**config.mk**
```make
export PLATFORM = asap7
export DESIGN_NAME = vd_frame_ctrl
export DESIGN_NICKNAME = d
export VERILOG_FILES = /design/src/rtl/vd_frame_ctrl.sv
export SDC_FILE = /design/constraint.sdc
export NUM_CORES = 1
export LEC_CHECK = 0
export BUFFER_PORTS_ARGS = -buffer_cell BUFx2_ASAP7_75t_R
export CORE_MARGIN = 1.2
export CORE_UTILIZATION = 35
export CORNER = BC
export CTS_CLUSTER_SIZE = 40
export DETAILED_ROUTE_END_ITERATION = 12
export GPL_TIMING_DRIVEN = 1
export PLACE_DENSITY = 0.61
export SLEW_MARGIN = 20
export SYNTH_ARGS = -nofsm -noshare
export SYNTH_HDL_FRONTEND = slang
export SYNTH_SLANG_ARGS = --single-unit
```
**constraint.sdc**
```tcl
# times in ps, capacitances in fF
create_clock -name CLOCK -period 354 [get_ports CLOCK]
set_input_delay 70.8 -clock CLOCK [delete_from_list [all_inputs] [get_ports CLOCK]]
set_output_delay 70.8 -clock CLOCK [all_outputs]
set_load 0.5 [all_outputs]
```
**src/rtl/vd_frame_ctrl.sv**
```systemverilog
// Frame controller for a Viterbi decoder: syncs on the first nonzero symbol, forwards frame_len
// data symbols, appends TAIL zero symbols, then drains zeros until frame_len decoded bits are out.
module vd_frame_ctrl #(
  parameter int WD_CODE = 2,
  parameter int LEN_W   = 12,
  parameter int TAIL    = 8,
  parameter int DEC_LAT = 40,
  parameter int SYM_DIV = 4
) (
  input  logic               CLOCK,
  input  logic               Reset,
  input  logic               start,
  input  logic [LEN_W-1:0]   frame_len,
  input  logic               sym_stb,
  input  logic [WD_CODE-1:0] sym_code,
  output logic               dec_active,
  output logic [WD_CODE-1:0] dec_code,
  output logic               dec_stb,
  input  logic               dec_out,
  output logic               bit_out,
  output logic               bit_valid,
  output logic               busy,
  output logic               frame_done,
  output logic               overrun,
  output logic [2:0]         state_dbg
);

  // Strobes carry no backpressure: sym_stb, dec_stb and bit_valid are one-cycle "valid" pulses
  // whose data is taken in that same cycle; the consumer is always ready.

  localparam int CW = LEN_W + 1;
  localparam int DW = $clog2(SYM_DIV);

  typedef enum logic [2:0] {IDLE, SYNC, RUN, FLUSH, DRAIN} state_t;

  state_t          state, state_nxt;
  logic [CW-1:0]   len_q, stb_idx, bit_cnt, tail_cnt;
  logic [DW-1:0]   div_cnt;
  logic            accept_start, take_data, take_zero, set_ovr;
  logic            bits_left, div_tick, sample, finish;

  assign busy      = (state != IDLE);
  assign state_dbg = state;

  always_ff @(posedge CLOCK) begin
    if (!Reset) state <= IDLE;
    else        state <= state_nxt;
  end

  always_comb begin
    state_nxt    = state;
    accept_start = 1'b0;
    take_data    = 1'b0;
    take_zero    = 1'b0;
    set_ovr      = 1'b0;
    bits_left    = (bit_cnt < len_q);
    // Generated symbols stop as soon as the last bit is counted, so none leaks past frame_done.
    div_tick     = (div_cnt == DW'(SYM_DIV - 1)) && bits_left;
    sample       = dec_stb && (stb_idx > CW'(DEC_LAT)) && bits_left;
    finish       = bit_valid && (bit_cnt == len_q) && (state != IDLE);
    unique case (state)
      IDLE: begin
        if (start) begin
          accept_start = 1'b1;
          state_nxt    = SYNC;
        end
      end
      SYNC: begin
        if (sym_stb && (sym_code != '0)) begin
          take_data = 1'b1;
          state_nxt = (len_q == CW'(1)) ? FLUSH : RUN;
        end
      end
      RUN: begin
        if (sym_stb) begin
          take_data = 1'b1;
          if (stb_idx + CW'(1) == len_q) state_nxt = FLUSH;
        end
      end
      FLUSH: begin
        set_ovr = sym_stb;
        if (div_tick) begin
          take_zero = 1'b1;
          if (tail_cnt == CW'(TAIL - 1)) state_nxt = DRAIN;
        end
      end
      DRAIN: begin
        set_ovr   = sym_stb;
        take_zero = div_tick;
      end
      default: state_nxt = IDLE;
    endcase
    if (finish) state_nxt = IDLE;
  end

  always_ff @(posedge CLOCK) begin
    if (!Reset) begin
      len_q      <= '0;
      stb_idx    <= '0;
      bit_cnt    <= '0;
      tail_cnt   <= '0;
      div_cnt    <= '0;
      dec_active <= 1'b0;
      dec_code   <= '0;
      dec_stb    <= 1'b0;
      bit_out    <= 1'b0;
      bit_valid  <= 1'b0;
      frame_done <= 1'b0;
      overrun    <= 1'b0;
    end else begin
      dec_stb    <= take_data | take_zero;
      bit_valid  <= sample;
      frame_done <= finish;
      if (accept_start) begin
        len_q    <= (frame_len == '0) ? CW'(1) : {1'b0, frame_len};
        stb_idx  <= '0;
        bit_cnt  <= '0;
        tail_cnt <= '0;
      end else begin
        if (take_data | take_zero)        stb_idx  <= stb_idx + CW'(1);
        if (sample)                       bit_cnt  <= bit_cnt + CW'(1);
        if (take_zero && (state == FLUSH)) tail_cnt <= tail_cnt + CW'(1);
      end
      if (take_data)      dec_code <= sym_code;
      else if (take_zero) dec_code <= '0;
      if (sample) bit_out <= dec_out;
      // Spacing counter restarts on entry to FLUSH, so the first tail lands SYM_DIV cycles later.
      if ((state == FLUSH) || (state == DRAIN))
        div_cnt <= (div_cnt == DW'(SYM_DIV - 1)) ? '0 : div_cnt + DW'(1);
      else
        div_cnt <= '0;
      if (frame_done)     dec_active <= 1'b0;
      else if (take_data) dec_active <= 1'b1;
      if (accept_start)   overrun <= 1'b0;
      else if (set_ovr)   overrun <= 1'b1;
    end
  end

endmodule

```
After elaboration in Yosys (flattened, before gate mapping)
Index checks and enable logic that the tools add are counted.

$add $sub $neg: 4. Bitwise logic cells: 4. Eq/ne operators: 15. Muxes and demuxes: 19. Order comparisons: 2. Reductions and logical operators: 19.

Operator list (count): $add 13x1->13 const B (3); $eq 13x13->1 (2); $mux 3 (6); $pmux 3 s5 (1); $eq 13x1->1 const B (1); $eq 13x3->1 const B (1); $gt 13x6->1 const B (1); $lt 13x13->1 (1); $logic_not 12->1 (1); $mux 12 (1); $ne 2x2->1 const B (6); $reduce_or 2->1 (4); $logic_and 1x1->1 (7); $mux 1 (7); $reduce_and 7->1 (1); $eq 3x2->1 const B (2); $mux 2 (2); $pmux 1 s2 (2); $reduce_bool 2->1 (2); $eq 3x1->1 const B (1); $eq 3x3->1 const B (1); $logic_not 3->1 (1); $not 1->1 (3); $reduce_bool 3->1 (1); other kinds (5) (5).

Output and inout port bits: 12. Input bits: 19. Logic and storage cells: 76. Register bits after elaboration: 65.

Longest topological paths before layout
Gate-level depths: netlist (run 1).

Depth in word-level cells: 6. Mapped depth: 10. Depth with buffers taken out: 8.

Least setup slack after synthesis (run 1)
No wires, ideal clock.

Kind: reg-to-reg. From: register bit_cnt[7]. To: register tail_cnt[12]. Arrival time: 268.6 ps. Buffers on the path: 2. Cell stages (with the launch flop): 11. Clock period less this slack: 283.6 ps. Required time: 339.0 ps. Slack: 70.4 ps. Library setup time: 15.0 ps. Cells stage by stage: DFFHQNx1 -> XNOR2x1 -> OA211x2 -> AND4x1 -> OA211x2 -> BUFx3 -> OR5x1 -> BUFx2 -> OR4x1 -> XOR2x2 -> AND2x2.

Cells in the longest elaborated chain, start to end: 5.

Ends and longest elaborated chain: from (decl) (line 37) `logic [CW-1:0] len_q, stb_idx, bit_cnt, tail_cnt;`; from (signal assigned) (line 121) `if (sample) bit_cnt <= bit_cnt + CW'(1);`; $lt 13x13->1 * (line 56) `bits_left = (bit_cnt < len_q);`; $logic_and 1x1->1 * (line 58) `div_tick = (div_cnt == DW'(SYM_DIV - 1)) && bits_left;`; $mux 1 (line 82) `if (div_tick) begin`; $pmux 1 s2 * (line 61) `unique case (state)`; $logic_and 1x1->1 * (line 122) `if (take_zero && (state == FLUSH)) tail_cnt <= tail_cnt + CW'(1);`; to (signal assigned) (line 122); to (decl) (line 37).

Mark *: on every way between the ends. The rest lies on a longest branch, timed or not. A chain may end at the register's enable or synchronous reset.

Final worst setup path (run 1)
From: register stb_idx[1]. To: register state[0] (netlist: state_dbg[0]).

Cells in the longest elaborated chain, start to end: 4.

Ends and longest elaborated chain: from (decl) (line 37); from (signal assigned) (line 120) `if (take_data | take_zero) stb_idx <= stb_idx + CW'(1);`; $add 13x1->13 (line 77) `if (stb_idx + CW'(1) == len_q) state_nxt = FLUSH;`; $eq 13x13->1 (line 77); $ne 2x2->1 (no source line); $reduce_and 7->1 (no source line); to (signal assigned) (line 47) `else state <= state_nxt;`; to (decl) (line 36) `state_t state, state_nxt;`.

No other way between the ends.

==> results of run 1 <==
==> stage by stage <==
| step | hold WS [ps] | area, um^2 |
|---|---|---|
| after global routing | 40.6 | 57.2 |
| after detailed placement | 40.1 | 55.7 |
| after floorplan | 39.0 | 53.3 |
| final | 41.0 | 57.2 |
| after global placement | 40.4 | 55.7 |
| after CTS | 40.4 | 57.2 |
==> worst max-delay path, delay by kind of cell, from the launching register on <==
| kind | cells | cell delay [ps] |
|---|---|---|
| simple gates | 5 | 180 |
| flops | 1 | 56 |
| compound gates | 2 | 30 |
| xor+xnor | 1 | 17 |
==> worst max-delay path by stage <==
stage | from | cells past startpoint | slack, ps | endpoint
floorplan | bit_cnt[7] | 10 | 70 | tail_cnt[12]
global placement | stb_idx[1] | 8 | 62 | state_dbg[0]
detailed placement | stb_idx[1] | 8 | 61 | state_dbg[0]
CTS | stb_idx[1] | 8 | 65 | state_dbg[0]
global route | stb_idx[1] | 8 | 58 | state_dbg[0]
finish | stb_idx[1] | 8 | 63 | state_dbg[0]
==> per-layer routing <==
metal  part of all wire (%)  up-vias  global-route usage [%]  wire (um)
M1                        -     1438                       -          -
M2                       44     1946                    13.9        445
M3                       47      120                    10.9        469
M4                      6.2       28                    1.90         62
M5                      2.7        0                    2.04         27
M6                        0        0                       0          0
M7                        0        -                       0          0
==> area by class of cell <==
class	count	area, um^2
flip-flops and latches	64	18.7
fillers	719	91.7
well taps	90	2.62
repair buffers	32	2.36
inverters	36	1.60
multi-input cells	280	30.5
clock buffers	12	1.50
==> synthesized netlist by cell type (all sizes together), types with 2 or more instances <==
master,count,area share [%]
OR2,15,2.5
OA21,3,0.57
OA31,2,0.82
XNOR2,18,5.5
AND3,32,5.3
DFFHQN,64,35
AO21,17,2.8
OAI21,12,2.6
AOI21,5,1.1
AND4,10,1.9
OA211,20,4.4
OR3,28,4.8
INV,36,3.0
AO22,2,0.49
XOR2,17,5.1
OR4,13,2.6
AOI22,4,1.1
NOR2,14,2.3
BUF,27,4.7
OR5,6,1.3
AOI211,2,0.66
AND2,22,3.6
NAND2,25,4.1
AND5,2,0.44
OAI22,2,0.55
AO221,2,0.55
==> cell families (layout without fill, tap and decap cells) <==
kind of cell               after synthesis  in the layout  share of synthesized area (%)
and+or+nand+nor                        168            168                           29.2
AOI/OAI and AO/OA                       76             76                           17.2
DFF                                     64             64                           35.0
buffers and inverters                   63             80                           7.72
xor gates and xnor gates                35             35                           10.6
adders and majority gates                1              1                          0.246
==> state kept, by name, indices dropped and copies added, names as in the netlist <==
name and flops:
bit_cnt 13, stb_idx 13, state_dbg 3, div_cnt 2, overrun 1, dec_code 2
frame_done 1, len_q 12, dec_stb 1, bit_valid 1, tail_cnt 13, dec_active 1
bit_out 1
==> power by group through the flow <==
stage          combinational, uW  clock [uW]  sequential [uW]
2_1_floorplan                259           0              342
3_3_place_gp                 275           0              356
3_5_place_dp                 277           0              356
4_1_cts                      278         199              346
5_1_grt                      290         209              347
6_report                     278         197              346
==> placed cells by master (no fill, tap or decap), drive strengths merged, types with 3 or more instances in the layout <==
cell type  instances
BUF               44
OR3               28
OR5                6
AOI21              5
OAI21             12
AND3              32
INV               36
OA21               3
AND2              22
XOR2              17
NAND2             25
OA211             20
OR2               15
XNOR2             18
AND4              10
AO21              17
NOR2              14
DFFHQN            64
AOI22              4
OR4               13
==> flow_metrics.env, run 1 <==
export IMPL_fin_crit_sh_pct=82.3
export IMPL_power_switching_uw=263
export IMPL_comb_power_share_pct=33.9
export IMPL_ys_seq_area_share_pct=35.0
export IMPL_totalNegativeSetupSlack_ps=0
export IMPL_fmax_mhz=3430
export IMPL_tritoncts="built"
export IMPL_cts_hold_buf=0
export IMPL_num_rows=45
export IMPL_drt_iter0_drc=127
export IMPL_finalSetupViolCount=0
export IMPL_critPathCaptureType="flip-flop"
export IMPL_total_power_uw=821
export IMPL_hold_path_class="reg2reg"
export IMPL_gp_congestion=0.562
export IMPL_pre_cts_ws_ps=60.9
export IMPL_tightest_slew_ps=106
export IMPL_crit_required_ps=393
export IMPL_path_max_fanout=9
export IMPL_max_stage_delay_ps=57
export IMPL_synth_async_sr_flop_share_pct=0
export IMPL_final_antenna_net_count=0
export IMPL_htree_levels=3
export IMPL_cts_buffer_depth=2
export IMPL_grt_pass1_wl_um=1610
export IMPL_syn_area_per_cell_um2=0.131
export IMPL_min_from="tail_cnt[2]"
export IMPL_grt_usage_pct=5.87
export IMPL_hold_viol=0
export IMPL_pin_count=31
export IMPL_final_net_count=442
export IMPL_holdPathStages=1
export IMPL_yosysUniqueCellTypes=44
export IMPL_cpMaxStageDelayCell="OR5x1"
export IMPL_clockRootBuffer="BUFx4"
export IMPL_synth_cells=407
export IMPL_drcViolationCount=0
export IMPL_ys_ff_latch=64
export IMPL_worstPathArrival_ps=330
export IMPL_routed_wl_um=1010
export IMPL_cpMostUsedCell="OR5x1"
export IMPL_period_needed_ps=291
export IMPL_place_inst=502
export IMPL_worstPathCellList="OR5x1, OR3x2, OR4x2, XNOR2x1, OR3x1, OR5x1, AOI21x1, OA211x2"
export IMPL_clkTransAtPathRegs_ps=15
export IMPL_yosys_warnings=1
export IMPL_p_leak_uw=0.0358
export IMPL_clockPowerShare_pct=24.0
export IMPL_r2r_start="stb_idx[1]"
export IMPL_syn2layout_area_growth_pct=7.47
export IMPL_cts_sinks=64
export IMPL_die_h_um=14.7
export IMPL_rr_worst_depth=8
export IMPL_drv_cap=0
export IMPL_powerDensity_nw_per_um2=14300
export IMPL_fin_cells=514
export IMPL_p_sw_share_pct=32.1
export IMPL_dieArea_um2=217
export IMPL_drive_above_1_share_pct=36.1
export IMPL_numCtsBuffers=9
export IMPL_overflow=0
export IMPL_seqPwrFrac_pct=42.1
export IMPL_dr_pass1_iters=4
export IMPL_drv_slew=0
export IMPL_final_setup_skew_ps=2.77
export IMPL_port_buffers=30
export IMPL_rr_endpoint="state_dbg[0]"
export IMPL_start_util_pct=35.8
export IMPL_cts_setup_buffers=0
export IMPL_p_int_uw=558
export IMPL_hold_end="tail_cnt[2]"
export IMPL_dieWidth_um=14.7
export IMPL_grt_pass1_vias=3294
export IMPL_syn_area_um2=53.3
export IMPL_cts_resized=0
export IMPL_hpwl_um=751
export IMPL_viasPerCell=6.87
export IMPL_worstSetupPathType="reg2reg"
export IMPL_setup_slack_ps=62.8
export IMPL_clock_latency_ps=46
export IMPL_slew_headroom_pct=66.9
export IMPL_grt_max_degree=37
export IMPL_rsz0062_at_grt="false"
export IMPL_antenna_cells=0
export IMPL_post_route_util_pct=38.4
export IMPL_status="finished clean"
export IMPL_core_area_um2=149
export IMPL_crit_path_start_kind="flip-flop"
export IMPL_via_count=3532
export IMPL_peakVddDrop_mv=2.44
export IMPL_synth_main_ff_cell="DFFHQNx1"
export IMPL_synth_nets=426
export IMPL_wl_per_cell_um=1.96
export IMPL_rrSetupSlack_ps=63
No activity file was read; power rests on OpenSTA's default activity.
==> run 2: changes to the inputs <==
--- a/config.mk
+++ b/config.mk
@@ -5,6 +5,7 @@
 export SDC_FILE = /design/constraint.sdc
 export NUM_CORES = 1
 export LEC_CHECK = 0
+export ABC_AREA = 1
 export BUFFER_PORTS_ARGS = -buffer_cell BUFx2_ASAP7_75t_R
 export CORE_MARGIN = 1.2
 export CORE_UTILIZATION = 35
==> constraint.sdc (replaced) <==
# times in ps, capacitances in fF
create_clock -name CLOCK -period 295 [get_ports CLOCK]
set_input_delay 59 -clock CLOCK [delete_from_list [all_inputs] [get_ports CLOCK]]
set_output_delay 59 -clock CLOCK [all_outputs]
set_load 0.5 [all_outputs]
==> flow_metrics.env, run 2 <==
export IMPL_synthTopCellsByCount="INVx1, NAND2x1, DFFHQNx1"
export IMPL_clkTransAtPathRegs_ps=17
export IMPL_port_buffers=30
export IMPL_tightest_slew_ps=85.7
export IMPL_top_usage_layer="M2"
export IMPL_period_needed_ps=274
export IMPL_dieArea_um2=259
export IMPL_holdPathStages=3
export IMPL_cpMaxStageDelayCell="DFFHQNx1"
export IMPL_hpwl_um=1050
export IMPL_p_leak_uw=0.0450
export IMPL_clockRootBuffer="BUFx4"
export IMPL_cts_resized=0
export IMPL_grt_usage_pct=6.25
export IMPL_rr_endpoint="stb_idx[0]"
export IMPL_cts_hold_buf=0
export IMPL_drcViolationCount=0
export IMPL_grt_use_m3_pct=12.8
export IMPL_path_max_fanout=29
export IMPL_grt_max_degree=30
export IMPL_drt_iter0_drc=81
export IMPL_numCtsBuffers=9
export IMPL_cts_sinks=64
export IMPL_m2_usage_pct=13.6
export IMPL_ys_ff_latch=64
export IMPL_fin_area_um2=72.6
export IMPL_totalNegativeSetupSlack_ps=0
export IMPL_rrSetupSlack_ps=21
export IMPL_routed_wl_um=1300
export IMPL_layout_common_cells="INVx1, NAND2x1, DFFHQNx1, NOR2x1, AOI21x1"
export IMPL_critPathBufInv=2
export IMPL_dr_pass1_iters=4
export IMPL_crit_family="simple AND/OR/NAND/NOR gates"
export IMPL_status="finished clean"
export IMPL_synth_top_area_share_pct=28.5
export IMPL_start_util_pct=35.7
export IMPL_clock_latency_ps=48
export IMPL_yosysUniqueCellTypes=34
export IMPL_synth_nets=571
export IMPL_htree_levels=3
export IMPL_num_rows=50
export IMPL_reg_top3="bit_cnt: 13 flops, stb_idx: 13 flops, tail_cnt: 13 flops"
export IMPL_crit_required_ps=332
export IMPL_viasPerCell=6.76
export IMPL_yosys_top_cells_area="DFFHQNx1, NAND2x1, AOI21x1"
export IMPL_core_area_um2=184
export IMPL_synth_main_ff_cell="DFFHQNx1"
export IMPL_synth_most_common_cell="INVx1"
export IMPL_yosysTopAreaCell="DFFHQNx1"
export IMPL_pin_count=31
export IMPL_dieWidth_um=16.1
export IMPL_overflow=0
export IMPL_gp_congestion=0.558
export IMPL_hold_path_class="in2reg"
export IMPL_worstSetupPathType="reg2reg"
export IMPL_worstPathCellList="XNOR2x2, NAND3x1, INVx1, NAND2x1, NOR2x1, NAND2x1, NAND2x1, NOR2x1, AOI21x1, BUFx6f, OR2x2, AOI21x1"
export IMPL_worstPathArrival_ps=311
export IMPL_final_setup_skew_ps=3.55
export IMPL_cpMostUsedCell="NAND2x1"
export IMPL_crit_path_start_kind="flip-flop"
export IMPL_max_stage_delay_ps=52
export IMPL_grt_pass1_wl_um=2100
export IMPL_synth_async_sr_flop_share_pct=0
export IMPL_syn2layout_area_growth_pct=10.7
export IMPL_final_antenna_net_count=0
export IMPL_final_net_count=605
export IMPL_whs_ps=25.2
export IMPL_grt_pass1_vias=4432
export IMPL_layout_commonest_cell="INVx1"
export IMPL_placed_cell_area_um2=70.2
export IMPL_fin_crit_sh_pct=92.8
export IMPL_rr_worst_depth=12
export IMPL_drv_slew=0
export IMPL_min_from="dec_out"
export IMPL_tritoncts="built"
export IMPL_cts_buffer_depth=2
export IMPL_ys_seq_area_share_pct=28.5
export IMPL_slew_headroom_pct=73.2
export IMPL_peakVddDrop_mv=4.32
export IMPL_drive_above_1_share_pct=24.9
export IMPL_grtUsagem4_pct=1.58
export IMPL_critPathCaptureType="flip-flop"
export IMPL_rsz0062_at_grt="false"
export IMPL_hold_viol=0
export IMPL_r2r_start="len_q[8]"
export IMPL_syn_area_per_cell_um2=0.119
export IMPL_synth_cells=552
export IMPL_powerDensity_nw_per_um2=19100
export IMPL_die_h_um=16.1
export IMPL_finalSetupViolCount=0
export IMPL_hold_end="bit_out"
export IMPL_yosys_warnings=1
export IMPL_antenna_cells=0
export IMPL_fmax_mhz=3650
export IMPL_cts_setup_buffers=0
export IMPL_via_count=4673
export IMPL_syn_area_um2=65.5
export IMPL_drv_cap=0
export IMPL_wl_per_cell_um=1.88
[run 2: cell count changes in the layout (fill, tap and decap cells not counted), moves of 18 or more]
cell / delta
NAND2x1: +41
OA211x2: -18
INVx1: +37
NOR2x1: +48
AOI21x1: +43
OR3x1: -23
OAI21x1: +26
OA21x2: +29
[run 2: logic make-up after synthesis]
| family | count (synthesis) | synth area share (%) |
|---|---|---|
| adder cells (fa/ha/maj) | 1 | 0.200 |
| XOR/XNOR | 18 | 4.41 |
| AND/OR/NAND/NOR | 221 | 33.4 |
| buffers and inverters | 99 | 8.06 |
| AO/OA/AOI/OAI | 149 | 25.4 |
| flip-flops | 64 | 28.5 |
[run 2: where the power goes]
part | internal, uW | switching [uW]
Sequential | 401 | 62.7
Clock | 201 | 131
Combinational | 237 | 353
[run 2: layer usage]
layer | wire [um] | vias up
M6 | 0 | 0
M3 | 647 | 180
M1 | - | 1880
M4 | 75 | 51
M7 | 0 | -
M5 | 58 | 0
M2 | 519 | 2562
[run 2: worst max-delay path by stage]
stage	end	start	depth (start not counted)	slack, ps
global placement	stb_idx[0]	len_q[7]	13	28
global route	stb_idx[0]	len_q[7]	13	11
detailed placement	stb_idx[0]	len_q[7]	13	26
finish	stb_idx[0]	len_q[8]	12	21
CTS	stb_idx[0]	len_q[7]	13	26
floorplan	stb_idx[8]	len_q[7]	14	41
[run 2: layout make-up]
| type | instances | area, um^2 |
|---|---|---|
| flip-flops and latches | 64 | 18.7 |
| multi-input cells | 389 | 41.6 |
| clock buffers | 14 | 2.22 |
| inverters | 78 | 3.51 |
| repair buffers | 44 | 3.53 |
| fillers | 905 | 111 |
| well taps | 100 | 2.92 |
| clock inverters | 2 | 0.146 |
[run 2: worst register-to-register path, stage by stage (launching register included)]
cell and delay, ps:
DFFHQNx1 52, XNOR2x2 32, NAND3x1 12, INVx1 9, NAND2x1 11, NOR2x1 12, NAND2x1 17, NAND2x1 15
NOR2x1 20, AOI21x1 12, BUFx6f 22, OR2x2 40, AOI21x1 8
[run 2: per-stage QoR]
step | total power (uW) | std cells | setup WS [ps] | utilization [%]
2_1_floorplan | 997 | 552 | 41.2 | -
3_3_place_gp | 1060 | 675 | 27.5 | 38.2
3_5_place_dp | 1070 | 675 | 26.1 | 38.2
4_1_cts | 1390 | 691 | 26.4 | 39.5
5_1_grt | 1430 | 691 | 11.0 | 39.5
6_report | 1390 | 691 | 21.4 | 39.5
==> run 3: changes to the inputs <==
--- a/config.mk
+++ b/config.mk
@@ -10,6 +10,7 @@
 export CORE_MARGIN = 1.2
 export CORE_UTILIZATION = 35
 export CORNER = BC
+export CTS_BUF_LIST = BUFx8_ASAP7_75t_R
 export CTS_CLUSTER_SIZE = 40
 export DETAILED_ROUTE_END_ITERATION = 12
 export GPL_TIMING_DRIVEN = 1
==> flow_metrics.env, run 3 (synthesized netlist as in run 2, its figures left out) <==
export IMPL_holdPathStages=3
export IMPL_slew_headroom_pct=73.2
export IMPL_rrSetupSlack_ps=22
export IMPL_hpwl_um=1050
export IMPL_p_int_uw=803
export IMPL_powerDensity_nw_per_um2=18700
export IMPL_cts_setup_buffers=0
export IMPL_layout_common_cells="INVx1, NAND2x1, DFFHQNx1, NOR2x1, AOI21x1"
export IMPL_final_antenna_net_count=0
export IMPL_routed_wl_m4_um=71
export IMPL_htree_levels=3
export IMPL_crit_required_ps=326
export IMPL_crit_path_start_kind="flip-flop"
export IMPL_wl_per_cell_um=1.89
export IMPL_antenna_cells=0
export IMPL_dieArea_um2=259
export IMPL_crit_family="simple AND/OR/NAND/NOR gates"
export IMPL_num_rows=50
export IMPL_overflow=0
export IMPL_period_needed_ps=273
export IMPL_grt_pass1_wl_um=2100
export IMPL_core_area_um2=184
export IMPL_tightest_slew_ps=85.7
export IMPL_status="finished clean"
export IMPL_rr_endpoint="stb_idx[0]"
export IMPL_comb_power_share_pct=43.6
export IMPL_syn2layout_area_growth_pct=10.5
export IMPL_cts_buffer_depth=2
export IMPL_drv_cap=0
export IMPL_fin_crit_sh_pct=92.5
export IMPL_worstPathArrival_ps=304
export IMPL_final_net_count=605
export IMPL_rsz0062_at_grt="false"
export IMPL_reg_top3="bit_cnt: 13 flops, stb_idx: 13 flops, tail_cnt: 13 flops"
export IMPL_hold_path_class="in2reg"
export IMPL_clockRootBuffer="BUFx8"
export IMPL_worstPathCellList="XNOR2x2, NAND3x1, INVx1, NAND2x1, NOR2x1, NAND2x1, NAND2x1, NOR2x1, AOI21x1, BUFx6f, OR2x2, AOI21x1"
export IMPL_grt_max_degree=30
export IMPL_dieWidth_um=16.1
export IMPL_critPathBufInv=2
export IMPL_placed_cell_area_um2=70.2
export IMPL_via_count=4654
export IMPL_rr_worst_depth=12
export IMPL_die_h_um=16.1
export IMPL_clkTransAtPathRegs_ps=12
export IMPL_cts_resized=0
export IMPL_clock_latency_ps=42
export IMPL_port_buffers=30
export IMPL_place_inst=675
export IMPL_cts_hold_buf=0
export IMPL_drv_slew=0
export IMPL_drt_iter0_drc=86
export IMPL_viasPerCell=6.74
export IMPL_peakVddDrop_mv=3.37
export IMPL_hold_viol=0
export IMPL_wl_m3_um=647
export IMPL_cpMaxStageDelayCell="DFFHQNx1"
export IMPL_pin_count=31
export IMPL_max_stage_delay_ps=50
export IMPL_fin_cells=691
export IMPL_fmax_mhz=3670
export IMPL_fin_area_um2=72.4
export IMPL_gp_congestion=0.558
export IMPL_final_setup_skew_ps=2.71
export IMPL_dr_pass1_iters=4
export IMPL_drive_above_1_share_pct=24.7
export IMPL_finalSetupViolCount=0
export IMPL_numCtsBuffers=9
export IMPL_grt_pass1_vias=4435
export IMPL_p_leak_uw=0.0448
export IMPL_totalNegativeSetupSlack_ps=0
export IMPL_p_sw_share_pct=40.8
export IMPL_routed_wl_um=1310
export IMPL_worstSetupPathType="reg2reg"
export IMPL_layout_commonest_cell="INVx1"
export IMPL_seqPwrFrac_pct=34.4
export IMPL_r2r_start="len_q[8]"
export IMPL_critPathCaptureType="flip-flop"
export IMPL_start_util_pct=35.7
export IMPL_post_route_util_pct=39.4
export IMPL_clockPowerShare_pct=22.0
export IMPL_path_max_fanout=29
export IMPL_min_from="dec_out"
export IMPL_tritoncts="built"
export IMPL_power_switching_uw=553
export IMPL_cpMostUsedCell="NAND2x1"
export IMPL_total_power_uw=1360
export IMPL_hold_end="bit_out"
export IMPL_drcViolationCount=0
export IMPL_wl_m2_um=522
export IMPL_grt_usage_pct=6.31
export IMPL_cts_sinks=64
-- run 3: cell type report --
class                   instances  area (um^2)
fillers                       909          111
multi-input cells             389         41.6
flip-flops and latches         64         18.7
repair buffers                 44         3.53
inverters                      78         3.51
well taps                     100         2.92
clock buffers                  10         1.75
clock inverters                 6        0.423
-- run 3: worst register-to-register path, stage by stage, from the launching register on --
cell	delay [ps]
DFFHQNx1	50
XNOR2x2	32
NAND3x1	12
INVx1	9
NAND2x1	11
NOR2x1	13
NAND2x1	17
NAND2x1	15
NOR2x1	20
AOI21x1	12
BUFx6f	22
OR2x2	40
AOI21x1	8
-- run 3: metal layers --
metal	global-route usage [%]	up-vias	share of wire (%)
M7	0	-	0
M6	0	0	0
M5	2.81	0	4.9
M4	1.49	56	5.4
M3	12.8	190	50
M2	13.6	2528	40
M1	-	1880	-
-- run 3: through the flow --
stage | hold slack, ps | setup WS, ps
final | 31.9 | 22.2
after global routing | 30.9 | 12.8
after CTS | 31.2 | 27.6
after detailed placement | 36.6 | 26.1
after global placement | 36.3 | 27.5
after floorplan | 35.1 | 41.2
-- run 3: power by group through the flow --
| stage | sequential [uW] | clock [uW] | combinational, uW |
|---|---|---|---|
| 2_1_floorplan | 455 | 0 | 542 |
| 3_3_place_gp | 476 | 0 | 587 |
| 3_5_place_dp | 477 | 0 | 592 |
| 4_1_cts | 467 | 302 | 593 |
| 5_1_grt | 470 | 312 | 618 |
| 6_report | 466 | 299 | 591 |
-- run 3: worst max-delay path by stage --
stage                  start          to  depth (start not counted)
floorplan           len_q[7]  stb_idx[8]                         14
finish              len_q[8]  stb_idx[0]                         12
CTS                 len_q[7]  stb_idx[0]                         13
detailed placement  len_q[7]  stb_idx[0]                         13
global placement    len_q[7]  stb_idx[0]                         13
global route        len_q[7]  stb_idx[0]                         13
